### src/rtl/r2sdf_pkg.sv
// ---------------------------------------------------------------------------
// r2sdf_pkg
// Shared definitions for the R2SDF (DIF) stage sequencing logic:
//   - state_e      : controller state (IDLE / RUN / FLUSH)
//   - delay_len()  : feedback delay length D of a stage, 2^(LOG_N-1-STAGE)
//   - tw_addr()    : frame index -> twiddle ROM address for one stage
// The functions are written on plain ints so a pipeline top level or a
// reference model can reuse them without instantiating any hardware.
// ---------------------------------------------------------------------------
package r2sdf_pkg;

  typedef enum logic [1:0] {
    IDLE  = 2'd0,
    RUN   = 2'd1,
    FLUSH = 2'd2
  } state_e;

  function automatic int delay_len(input int log_n, input int stage);
    return 1 << (log_n - 1 - stage);
  endfunction

  // ROM entry k holds the twiddle for angle pi*k/2^(log_n-1). Stage s only
  // needs every 2^s-th entry, and only during the first half of each block
  // of 2D samples; in the butterfly half the multiplier is bypassed, so the
  // address is parked at 0.
  function automatic int tw_addr(input int cnt, input int log_n, input int stage);
    int d;
    int mask;
    d    = delay_len(log_n, stage);
    mask = (1 << (log_n - 1)) - 1;
    if ((cnt & d) != 0) begin
      return 0;
    end
    return ((cnt & (d - 1)) << stage) & mask;
  endfunction

endpackage

### src/rtl/r2sdf_stage_ctrl_if.sv
// ---------------------------------------------------------------------------
// r2sdf_stage_ctrl_if
// Bundle between the stream source / stage datapath / twiddle ROM and the
// stage controller.
//   master : stream source side, drives in_valid, in_sof, flush and observes
//            everything the controller produces
//   slave  : the controller itself
// Signals:
//   in_valid, in_sof, flush       source -> controller
//   in_ready                      controller -> source (0 while flushing)
//   step, zero_fill, bf_sel       controller -> datapath
//   rom_addr                      controller -> twiddle ROM (same cycle as step)
//   tw_valid, tw_apply            controller -> multiplier (ROM aligned)
//   sync_err, flush_done          status pulses
//   frame_cnt                     completed input frames (wraps)
// ---------------------------------------------------------------------------
interface r2sdf_stage_ctrl_if #(
  parameter int AW = 7
);

  logic          in_valid;
  logic          in_sof;
  logic          in_ready;
  logic          flush;
  logic          step;
  logic          zero_fill;
  logic          bf_sel;
  logic [AW-1:0] rom_addr;
  logic          tw_valid;
  logic          tw_apply;
  logic          sync_err;
  logic          flush_done;
  logic [15:0]   frame_cnt;

  modport master (
    output in_valid, in_sof, flush,
    input  in_ready, step, zero_fill, bf_sel, rom_addr,
           tw_valid, tw_apply, sync_err, flush_done, frame_cnt
  );

  modport slave (
    input  in_valid, in_sof, flush,
    output in_ready, step, zero_fill, bf_sel, rom_addr,
           tw_valid, tw_apply, sync_err, flush_done, frame_cnt
  );

endinterface

### src/rtl/r2sdf_tw_addr_gen.sv
// ---------------------------------------------------------------------------
// r2sdf_tw_addr_gen
// Purely combinational map from a stage's frame index to its butterfly
// select and twiddle ROM address.
// Ports:
//   cnt      in  LOG_N  sample index within the frame
//   bf_sel   out 1      0 = fill/twiddle phase, 1 = butterfly phase
//   rom_addr out AW     twiddle ROM address (0 during the butterfly phase)
// ---------------------------------------------------------------------------
module r2sdf_tw_addr_gen
  import r2sdf_pkg::*;
#(
  parameter int LOG_N = 8,
  parameter int STAGE = 0,
  parameter int AW    = LOG_N - 1
) (
  input  logic [LOG_N-1:0] cnt,
  output logic             bf_sel,
  output logic [AW-1:0]    rom_addr
);

  assign bf_sel   = cnt[LOG_N-1-STAGE];
  assign rom_addr = AW'(tw_addr(32'(cnt), LOG_N, STAGE));

endmodule

### src/rtl/r2sdf_stage_ctrl.sv
// ---------------------------------------------------------------------------
// r2sdf_stage_ctrl
// Sequencing controller for one radix-2 single-path delay-feedback FFT
// stage. It tracks the sample index inside a frame, drives the butterfly
// select and twiddle ROM address, produces ROM-aligned multiplier strobes,
// and drains the delay line with zero samples after the last frame.
// Ports:
//   clk   in  clock
//   rst   in  synchronous active-high reset
//   bus   slave side of r2sdf_stage_ctrl_if (handshake, datapath and ROM
//         control, status pulses, frame counter)
// ---------------------------------------------------------------------------
module r2sdf_stage_ctrl
  import r2sdf_pkg::*;
#(
  parameter int LOG_N = 8,
  parameter int STAGE = 0,
  parameter int AW    = LOG_N - 1
) (
  input  logic               clk,
  input  logic               rst,
  r2sdf_stage_ctrl_if.slave  bus
);

  localparam int               N          = 1 << LOG_N;
  localparam int               D          = delay_len(LOG_N, STAGE);
  localparam logic [LOG_N-1:0] CNT_LAST   = LOG_N'(N - 1);
  localparam logic [LOG_N-1:0] FCNT_LAST  = LOG_N'(D - 1);

  state_e             state_q, state_d;
  logic [LOG_N-1:0]   cnt_q, cnt_d;
  logic [LOG_N-1:0]   fcnt_q, fcnt_d;
  logic               flush_pend_q, flush_pend_d;
  logic [15:0]        frame_cnt_q, frame_cnt_d;
  logic               tw_valid_q, tw_valid_d;
  logic               tw_apply_q, tw_apply_d;
  logic               sync_err_q, sync_err_d;
  logic               flush_done_q, flush_done_d;

  logic               step;
  logic               bf_sel;
  logic [AW-1:0]      rom_addr;
  logic [LOG_N-1:0]   addr_cnt;

  // A start-of-frame arriving mid-frame resynchronises: that sample is
  // treated as index 0, so the address generator sees 0 instead of cnt_q.
  assign addr_cnt = (state_q == RUN && bus.in_valid && bus.in_sof) ? '0 : cnt_q;

  r2sdf_tw_addr_gen #(
    .LOG_N (LOG_N),
    .STAGE (STAGE),
    .AW    (AW)
  ) u_addr_gen (
    .cnt      (addr_cnt),
    .bf_sel   (bf_sel),
    .rom_addr (rom_addr)
  );

  always_comb begin
    state_d      = state_q;
    cnt_d        = cnt_q;
    fcnt_d       = fcnt_q;
    flush_pend_d = flush_pend_q | bus.flush;
    frame_cnt_d  = frame_cnt_q;
    sync_err_d   = 1'b0;
    flush_done_d = 1'b0;
    step         = 1'b0;

    case (state_q)
      IDLE: begin
        // Nothing to drain while idle; only a flush seen together with a
        // new frame's sof survives, to be honoured at that frame's end.
        flush_pend_d = 1'b0;
        if (bus.in_valid && bus.in_sof) begin
          step         = 1'b1;
          state_d      = RUN;
          cnt_d        = LOG_N'(1);
          flush_pend_d = bus.flush;
        end
      end

      RUN: begin
        if (bus.in_valid) begin
          step = 1'b1;
          if (bus.in_sof && cnt_q != '0) begin
            sync_err_d = 1'b1;
            cnt_d      = LOG_N'(1);
          end else begin
            cnt_d = cnt_q + LOG_N'(1);
            if (cnt_q == CNT_LAST) begin
              frame_cnt_d = frame_cnt_q + 16'd1;
            end
          end
        end else if (flush_pend_q && cnt_q == '0) begin
          // Only start draining on a frame boundary during an input gap.
          state_d      = FLUSH;
          fcnt_d       = '0;
          flush_pend_d = 1'b0;
        end
      end

      FLUSH: begin
        step   = 1'b1;
        cnt_d  = cnt_q + LOG_N'(1);
        fcnt_d = fcnt_q + LOG_N'(1);
        if (fcnt_q == FCNT_LAST) begin
          state_d      = IDLE;
          cnt_d        = '0;
          fcnt_d       = '0;
          flush_done_d = 1'b1;
        end
      end

      default: begin
        state_d = IDLE;
        cnt_d   = '0;
      end
    endcase

    // One-cycle copies line up with the ROM's registered read data.
    tw_valid_d = step;
    tw_apply_d = ~bf_sel;
  end

  always_ff @(posedge clk) begin
    if (rst) begin
      state_q      <= IDLE;
      cnt_q        <= '0;
      fcnt_q       <= '0;
      flush_pend_q <= 1'b0;
      frame_cnt_q  <= '0;
      tw_valid_q   <= 1'b0;
      tw_apply_q   <= 1'b0;
      sync_err_q   <= 1'b0;
      flush_done_q <= 1'b0;
    end else begin
      state_q      <= state_d;
      cnt_q        <= cnt_d;
      fcnt_q       <= fcnt_d;
      flush_pend_q <= flush_pend_d;
      frame_cnt_q  <= frame_cnt_d;
      tw_valid_q   <= tw_valid_d;
      tw_apply_q   <= tw_apply_d;
      sync_err_q   <= sync_err_d;
      flush_done_q <= flush_done_d;
    end
  end

  assign bus.in_ready   = (state_q != FLUSH);
  assign bus.step       = step;
  assign bus.zero_fill  = step & (state_q == FLUSH);
  assign bus.bf_sel     = bf_sel;
  assign bus.rom_addr   = rom_addr;
  assign bus.tw_valid   = tw_valid_q;
  assign bus.tw_apply   = tw_apply_q;
  assign bus.sync_err   = sync_err_q;
  assign bus.flush_done = flush_done_q;
  assign bus.frame_cnt  = frame_cnt_q;

endmodule

### src/flat_wrapper.sv
// flat-port wrapper written by rule: the top's interface ports become plain ports
module r2sdf_stage_ctrl_flat import r2sdf_pkg::*;
#(
  parameter int LOG_N = 8,
  parameter int STAGE = 0,
  parameter int AW    = LOG_N - 1
)
  (clk, rst, bus_in_valid, bus_in_sof, bus_flush, bus_in_ready, bus_step, bus_zero_fill, bus_bf_sel, bus_rom_addr, bus_tw_valid, bus_tw_apply, bus_sync_err, bus_flush_done, bus_frame_cnt);
  r2sdf_stage_ctrl_if #(.AW(AW)) bus_i ();
  input  logic clk;
  input  logic rst;
  input wire logic [$bits(bus_i.in_valid)-1:0] bus_in_valid;
  input wire logic [$bits(bus_i.in_sof)-1:0] bus_in_sof;
  input wire logic [$bits(bus_i.flush)-1:0] bus_flush;
  output wire logic [$bits(bus_i.in_ready)-1:0] bus_in_ready;
  output wire logic [$bits(bus_i.step)-1:0] bus_step;
  output wire logic [$bits(bus_i.zero_fill)-1:0] bus_zero_fill;
  output wire logic [$bits(bus_i.bf_sel)-1:0] bus_bf_sel;
  output wire logic [$bits(bus_i.rom_addr)-1:0] bus_rom_addr;
  output wire logic [$bits(bus_i.tw_valid)-1:0] bus_tw_valid;
  output wire logic [$bits(bus_i.tw_apply)-1:0] bus_tw_apply;
  output wire logic [$bits(bus_i.sync_err)-1:0] bus_sync_err;
  output wire logic [$bits(bus_i.flush_done)-1:0] bus_flush_done;
  output wire logic [$bits(bus_i.frame_cnt)-1:0] bus_frame_cnt;
  assign bus_i.in_valid = bus_in_valid;
  assign bus_i.in_sof = bus_in_sof;
  assign bus_i.flush = bus_flush;
  assign bus_in_ready = bus_i.in_ready;
  assign bus_step = bus_i.step;
  assign bus_zero_fill = bus_i.zero_fill;
  assign bus_bf_sel = bus_i.bf_sel;
  assign bus_rom_addr = bus_i.rom_addr;
  assign bus_tw_valid = bus_i.tw_valid;
  assign bus_tw_apply = bus_i.tw_apply;
  assign bus_sync_err = bus_i.sync_err;
  assign bus_flush_done = bus_i.flush_done;
  assign bus_frame_cnt = bus_i.frame_cnt;
  r2sdf_stage_ctrl #(.LOG_N(LOG_N), .STAGE(STAGE), .AW(AW)) u_core (.clk(clk), .rst(rst), .bus(bus_i));
endmodule
### config.mk
export PLATFORM = ihp-sg13g2
export DESIGN_NAME = r2sdf_stage_ctrl_flat
export DESIGN_NICKNAME = d
export VERILOG_FILES = /design/src/rtl/r2sdf_pkg.sv /design/src/rtl/r2sdf_stage_ctrl_if.sv /design/src/rtl/r2sdf_tw_addr_gen.sv /design/src/rtl/r2sdf_stage_ctrl.sv /design/src/flat_wrapper.sv
export SDC_FILE = /design/constraint.sdc
export NUM_CORES = 1
export LEC_CHECK = 0
export ABC_CLOCK_PERIOD_IN_PS = 2100
export BUFFER_PORTS_ARGS = -buffer_cell sg13g2_buf_2
export CAP_MARGIN = 25
export CORE_MARGIN = 20
export CORE_UTILIZATION = 51
export CTS_CLUSTER_DIAMETER = 100
export CTS_CLUSTER_SIZE = 4
export DETAILED_ROUTE_END_ITERATION = 7
export PLACE_DENSITY = 0.77
export SLEW_MARGIN = 0
export SYNTH_ARGS = -nofsm -noshare
export SYNTH_HDL_FRONTEND = slang
export SYNTH_SLANG_ARGS = --single-unit
### constraint.sdc
create_clock -name clk -period 2.1 [get_ports clk]
set_input_delay 0.105 -clock clk [delete_from_list [all_inputs] [get_ports clk]]
set_output_delay 0.105 -clock clk [all_outputs]
set_load 0.03 [all_outputs]
==> results of run 1 <==
synth_stat cells (all sizes together) (2+ instances only):
| library cell | number |
|---|---|
| nand3 | 15 |
| and3 | 2 |
| or3 | 8 |
| a21o | 3 |
| nor2b | 16 |
| a221oi | 10 |
| o21ai | 15 |
| nor3 | 10 |
| buf | 13 |
| nand2 | 18 |
| mux2 | 12 |
| inv | 14 |
| or2 | 3 |
| nor4 | 8 |
| a22oi | 2 |
| and2 | 12 |
| nor2 | 16 |
| nand4 | 10 |
| dfrbpq | 39 |
| nand3b | 2 |
| a21oi | 18 |
| nand2b | 2 |
| and4 | 4 |
registers in the layout, summed over array words and instances, names as in the netlist:
| signal | count |
|---|---|
| u_core.state_q | 2 |
| u_core.flush_pend_q | 1 |
| u_core.bus.tw_apply | 1 |
| u_core.bus.sync_err | 1 |
| u_core.bus.flush_done | 1 |
| u_core.cnt_q | 8 |
| u_core.bus.tw_valid | 1 |
| u_core.bus.frame_cnt | 16 |
| u_core.fcnt_q | 8 |
logic make-up (layout without fill, tap and decap cells):
kind of cell    after synthesis  in the layout  synth area share
flops                        39             39             0.453
buf+inv                      27             72            0.0576
other cells                   1             39           0.00172
compound gates               48             48             0.119
xor+xnor                      1              1           0.00344
mux                          12             12            0.0516
simple gates                127            127             0.314
power groups by stage:
| stage | Clock (mW) | Sequential, mW | Combinational (mW) |
|---|---|---|---|
| 2_1_floorplan | 0 | 1.03 | 0.0445 |
| 3_3_place_gp | 0 | 1.03 | 0.0636 |
| 3_5_place_dp | 0 | 1.03 | 0.0645 |
| 4_1_cts | 0.341 | 1.01 | 0.0646 |
| 5_1_grt | 0.366 | 1.01 | 0.0744 |
| 6_report | 0.330 | 1.01 | 0.0651 |
per-stage QoR:
step	hold slack, ns	cells	utilization
4_1_cts	0.0508	338	0.619
3_3_place_gp	0.264	328	0.602
5_1_grt	0.0544	338	0.619
2_1_floorplan	0.217	293	-
6_report	0.0570	338	0.619
3_5_place_dp	0.263	328	0.602
worst min-delay path by stage:
stage	startpoint	end	cells after the start
detailed placement	u_core.fcnt_q[7]	u_core.fcnt_q[7]	2
global route	rst	u_core.fcnt_q[0]	2
global placement	u_core.fcnt_q[7]	u_core.fcnt_q[7]	2
floorplan	bus_in_valid	u_core.bus.sync_err	2
finish	rst	u_core.fcnt_q[0]	2
CTS	rst	u_core.fcnt_q[0]	2
per-layer routing:
layer	wire, um	vias to the layer above
Metal1	-	1074
Metal2	3970	867
Metal3	3200	22
Metal5	0	-
Metal4	112	0
layout make-up:
class                           instances  area, um^2
Timing Repair Buffer                   48         414
Clock inverter                          1        5.44
Clock buffer                            9         131
Fill cell                             431        3010
Sequential cell                        39        1910
Tie cell                               39         283
Inverter                               14        76.2
Multi-Input combinational cell        188        2060
==> results summary, run 1 <==
The max-fanout violation count is 0. The total routing resource utilization after global routing is 0.0615. The transition at the pin with the smallest max-transition slack is 0.350 ns. The final critical path time including I/O delays and setup came out at 1.49 ns. The final cell area excluding filler cells is 0.00488 mm^2. In this run the post-CTS setup repair buffer count came out at 0. The final sum of negative setup slack is 0 ns. STA classifies the critical path startpoint as a register. The post-detailed-placement half-perimeter wirelength came out at 5590 um. Traced cell by cell, the critical path runs through nand3b_1 -> or4_1 -> buf_1 -> nor3_1 -> mux2_1. The worst-path cell with the longest stage delay is or4_1. The hold-fix buffer count after cts came out at 0. The via count of the first global-routing pass came out at 1969. The later-pin clock latency in the skew report is 0.23 ns. The fmax is 671 MHz. The routed wirelength normalized by instance count came out at 21.6 um. The pin count of the biggest net entering global routing came out at 9. The launch point of the worst reg-to-reg path is u_core.cnt_q[0]. The logic depth of the worst register-to-register path is 5.

The run finished with clean final reports. dfrbpq_1 takes more of the synthesized area than any other cell. The library cell used as clock root buffer is buf_4.

The leakage power came out at 203 nW. The wire length of the first global-routing pass is 12000 um. After technology mapping, the gate count stands at 255. The last element of the critical path is u_core.bus.frame_cnt[4]. The power per unit of standard cell area came out at 289 mW/mm^2. The switching power share of the total is 0.157.

The combinational share of power is 0.046. The path class of the tightest hold or removal check is input pin to register. The tap cell instance count is 0. The instance area after placement is 0.00474 mm^2.

The worst-case IR drop observed on VDD is 0.00391 V. The clock share of power is 0.234. The worst register-to-register path ends at u_core.bus.frame_cnt[4]. Setup repair after global routing left no endpoint under its margin.

The Metal2 track utilization from global routing came out at 0.159. The CTS tree is built. The period utilization is 0.710. The effective utilization at floorplan is 0.535. The width of the die is 131 um.

The H-tree was split into 3 levels. Setup violations remaining at the end of the flow were counted as 0. The vertical die dimension is 131 um. The remaining antenna violation count is 0. The number of vias after detailed routing came out at 1963. The number of placement rows came out at 23. The layer flagged by global routing as most heavily used is Metal2. The total of flip-flops plus latches after synthesis came out at 39. The CTS buffer count came out at 9.

Across the routed clock network, the largest skew measured is 0.00463 ns. The share of final-layout standard cells stronger than drive strength 1 came out at 0.180. Grouping stages by cell kind, the critical path spends the most delay in simple AND/OR/NAND/NOR gates.

The switching component of the power is 0.221 mW. Dividing the detail-routed via count by the number of cells gives 5.81. By startpoint and endpoint, the worst setup path is classified as register to register. The register-to-register setup slack is 0.61 ns. The critical path's largest stage delay is 0.34 ns. The number of iterations in the first detailed-routing pass came out at 4. The average footprint of a synthesized cell came out at 16.6 um^2.

Sorting the synthesized cells by area gives the leading types as dfrbpq_1 45%, mux2_1 5.2%, a21oi_1 3.9%. The detailed router finished its first iteration with 116 violations. The max-capacitance violation count is 0. The total of buffers placed on input and output ports came out at 35. The area growth from synthesis to layout came out at 15.6%. Before CTS, the worst setup slack after placement is 0.641 ns. The clock sink count is 39. The share of total power dissipated in sequential elements is 0.720. The headroom to the max-slew limit came out at 0.860. For this run, global-route usage on Metal4 was measured as 0.

The synthesized netlist occupies a cell area of 0.00422 mm^2. The total buffers and inverters traversed by the critical path is 1. The longest clock path from root to sink contains 2 buffers. The net count of the finished layout is 344. The final-report hold violation count came out at 0. After clock tree synthesis, the clock-pin slew on the worst setup and hold paths is 0.04 ns. In the layout the commonest cells are 39 x dfrbpq_1, 39 x tiehi, 36 x buf_2. The initial antenna violation count came out at 0.

Data on the critical path is required at its endpoint by 2.21 ns. The total count of max-transition violations in the final report came out at 0. The internal power came out at 1.19 mW. The depth of the critical timing path with buffers and inverters included came out at 5. For this design the top-level I/O count stands at 36.

The floorplan core area is 0.00789 mm^2. After detailed routing, the total wire length is 7290 um. The weighted congestion at the end of routability-driven global placement is 0.504.

The residual overflow from global routing is 0. The number of warning messages in the yosys log came out at 1. For this run, the register share of the synthesized area comes to 0.453. The count of unique library cells instantiated by Yosys came out at 33. The total of cells resized after clock tree synthesis came out at 0. In the routed design, unresolved DRC markers number 0. The overall power of the completed layout is 1.41 mW. The type of destination of the critical path is a register. The Metal3 track utilization from global routing came out at 0.0953. In the synthesized netlist the dominant register cell turns out to be dfrbpq_1.

The peak fanout along the critical path is 8. The proportion of netlist area held by the largest area contributor came out at 0.453. The number of antenna repair diodes came out at 0.

The die area is 0.0172 mm^2. The critical path starts at u_core.cnt_q[0]. At the worst endpoint, the arrival time is 1.60 ns.

The smallest setup slack after layout came out at 0.609 ns.
Note: power is estimated with default switching activity, not from simulation.
==> run 2: changes to the inputs <==
Settings changed: ABC_CLOCK_PERIOD_IN_PS 2100 to 1300, PLACE_DENSITY 0.77 to 0.8.
Clock period 2.1 ns to 1.3 ns, I/O delays scaled along.
==> results summary, run 2 (synthesized netlist as in run 1, its figures left out) <==
The critical path's largest stage delay came out at 0.24 ns. The pin count of the biggest net entering global routing is 9. The share of final-layout standard cells stronger than drive strength 1 came out at 0.192. The floorplan core area is 0.00789 mm^2. Buffers placed on the I/O ports in this run total 35. The hold path startpoint is rst. The maximum level of the CTS H-tree is 3. The CTS buffer count is 9.

The post-detailed-placement half-perimeter wirelength came out at 5750 um. The routed layout has 2026 vias. The tap cell instance count is 0.

The number of nets in the final layout is 370. Power comes to 2.27 mW. The area taken by flip-flops and latches is 0.00191 mm^2. The startpoint identified for the worst register-to-register timing path is u_core.cnt_q[0]. The final sum of negative setup slack came out at 0 ns.

The period utilization is 0.945. The count of nets left with antenna violations once routing finished came out at 0. The switching component of the power came out at 0.342 mW.

The number of inserted filler cells in the final layout came out at 434. The flow ran to the end, and the final reports show no timing, DRC or antenna violations. The weighted congestion at the end of routability-driven global placement is 0.494. The peak fanout along the critical path is 8. For this design the ratio of total power to cell area is 445 mW/mm^2.

The library cells used most frequently in the layout, excluding fill and tap cells, are 42 x buf_2, 39 x tiehi, 38 x dfrbpq_1. The Metal4 usage is 0. For the pin with the worst max-slew slack, the measured transition is 0.226 ns.

The vertical die dimension came out at 131 um. Of the total power, registers draw 0.722. The most frequent standard cell in the layout excluding fill and tap cells is buf_2. The headroom to the max-slew limit came out at 0.910. The post-layout instance count excluding filler cells is 364. The later-pin clock latency in the skew report came out at 0.22 ns. The leakage power came out at 191 nW. In this run, post-CTS hold repair placed 0 buffers. The share of total power dissipated in combinational logic is 0.051. In this run the core area contains 23 standard-cell rows.

The residual overflow from global routing came out at 0. Compared with the post-synthesis result, the final layout area differs by 20.6%. The routed wirelength normalized by instance count came out at 20.2 um. The cell type group with the largest total delay on the critical path is simple AND/OR/NAND/NOR gates.

The critical path is of the register to register type. For the worst setup path, the data required time is 1.41 ns. The final cell area excluding filler cells came out at 0.00509 mm^2. The final cell utilization of the core is 0.646. The register with the most flip-flops in the layout has 16 of them.

After global routing, the most crowded layer is Metal2. The max-capacitance violation count is 0. The total count of max-transition violations in the final report is 0. Of the total power, the clock network draws 0.226.

The Metal3 track utilization from global routing came out at 0.0892. The total routing resource utilization after global routing is 0.0604. The vias per cell came out at 5.57. The type of destination of the critical path is a register. Data on the critical path arrives at its endpoint at 1.34 ns. The max-fanout violation count came out at 0. Summing all multi-input logic gate instances after layout gives 0.00206 mm^2. The number of setup violations in the final report came out at 0. The worst vdd rail ir drop is 0.00323 V.

The I/O pin count came out at 36. The initial antenna violation count came out at 0. The width of the die came out at 131 um. STA classifies the critical path startpoint as a register. The critical path starts at u_core.cnt_q[0]. The internal power is 1.93 mW. The effective utilization at floorplan is 0.535. Subtracting the final worst setup slack from the clock period gives 1.23 ns. The total buffers and inverters traversed by the critical path is 2. The final-report hold violation count is 0. Static timing analysis puts the maximum clock frequency at 814 MHz. The number of iterations in the first detailed-routing pass is 4. On the critical path, the stage with the largest delay is an instance of dfrbpq_1. The switching power share of the total came out at 0.151. The number of remaining DRC errors came out at 0. The detailed-route wire length came out at 7360 um. The number of buffers on the longest clock path is 2.

The via count of the first global-routing pass came out at 1986. The clock skew after layout came out at 0.00514 ns. The wire length of the first global-routing pass came out at 11800 um. The repair_antennas step left the layout with diodes totalling 0. The CTS tree is built. The clock sink count is 39. The register clock-pin slew on the reported worst setup and hold paths is 0.04 ns.

Clock tree synthesis selected as its root buffer the cell buf_4. The Metal2 track utilization from global routing is 0.162. The die area came out at 0.0172 mm^2. Walking the worst path, the cells encountered are nand3b_1 -> or4_1 -> buf_2 -> buf_1 -> nor3_2 -> mux2_1. The number of DRC markers in iteration 0 is 107. The path category of the worst min-delay check is input pin to register. The number of placed instances, taps included is 347. In this run the cell area measured after placement is 0.00489 mm^2.
[run 2: changes by cell type in the layout (fill, tap and decap cells not counted), sizes merged]
cell  previous run  this run
buf             57        83
[run 2: routing by layer]
metal / share of wire / routed length, um / up-vias
Metal1: - / - / 1126
Metal2: 0.55 / 4080 / 873
Metal3: 0.43 / 3170 / 27
Metal4: 0.015 / 114 / 0
Metal5: 0 / 0 / -
[run 2: power by group through the flow]
stage	clock network (mW)	logic, mW	registers [mW]
final	0.514	0.116	1.64
after global routing	0.588	0.130	1.64
after CTS	0.537	0.110	1.64
after detailed placement	0	0.109	1.66
after global placement	0	0.107	1.66
after floorplan	0	0.0719	1.66
[run 2: layout make-up]
cell class	count	area share
Multi-Input combinational cell	188	0.405
Clock inverter	1	0.00107
Clock buffer	9	0.0257
Inverter	14	0.0150
Sequential cell	39	0.375
Timing Repair Buffer	74	0.122
Tie cell	39	0.0556
[run 2: through the flow]
| stage | hold WS [ns] | worst slack, ns |
|---|---|---|
| floorplan | 0.177 | 0.125 |
| global placement | 0.258 | 0.0524 |
| detailed placement | 0.258 | 0.0690 |
| CTS | 0.0134 | 0.0401 |
| global route | 0.00423 | -0.0170 |
| finish | 0.0203 | 0.0714 |
[run 2: final timing paths]
path,endpoint,slack [ns],cells past startpoint
max,u_core.bus.frame_cnt[8],0.07,6
min,u_core.state_q[1],0.02,2
min reg2reg,u_core.fcnt_q[7],0.27,2
max reg2reg,u_core.bus.frame_cnt[8],0.07,6
[run 2: worst reg2reg max path, stage delays in order (launching register included)]
cell	delay, ns
dfrbpq_1	0.24
nand3b_1	0.13
or4_1	0.22
buf_2	0.13
buf_1	0.11
nor3_2	0.11
mux2_1	0.18
[run 2: what timing repair did]
item                                   CTS  global route
pin swaps                                0             5
setup buffers                            0             7
setup endpoints to repair                1            26
endpoints found under the hold margin    0             0
gates resized for setup                  1             2
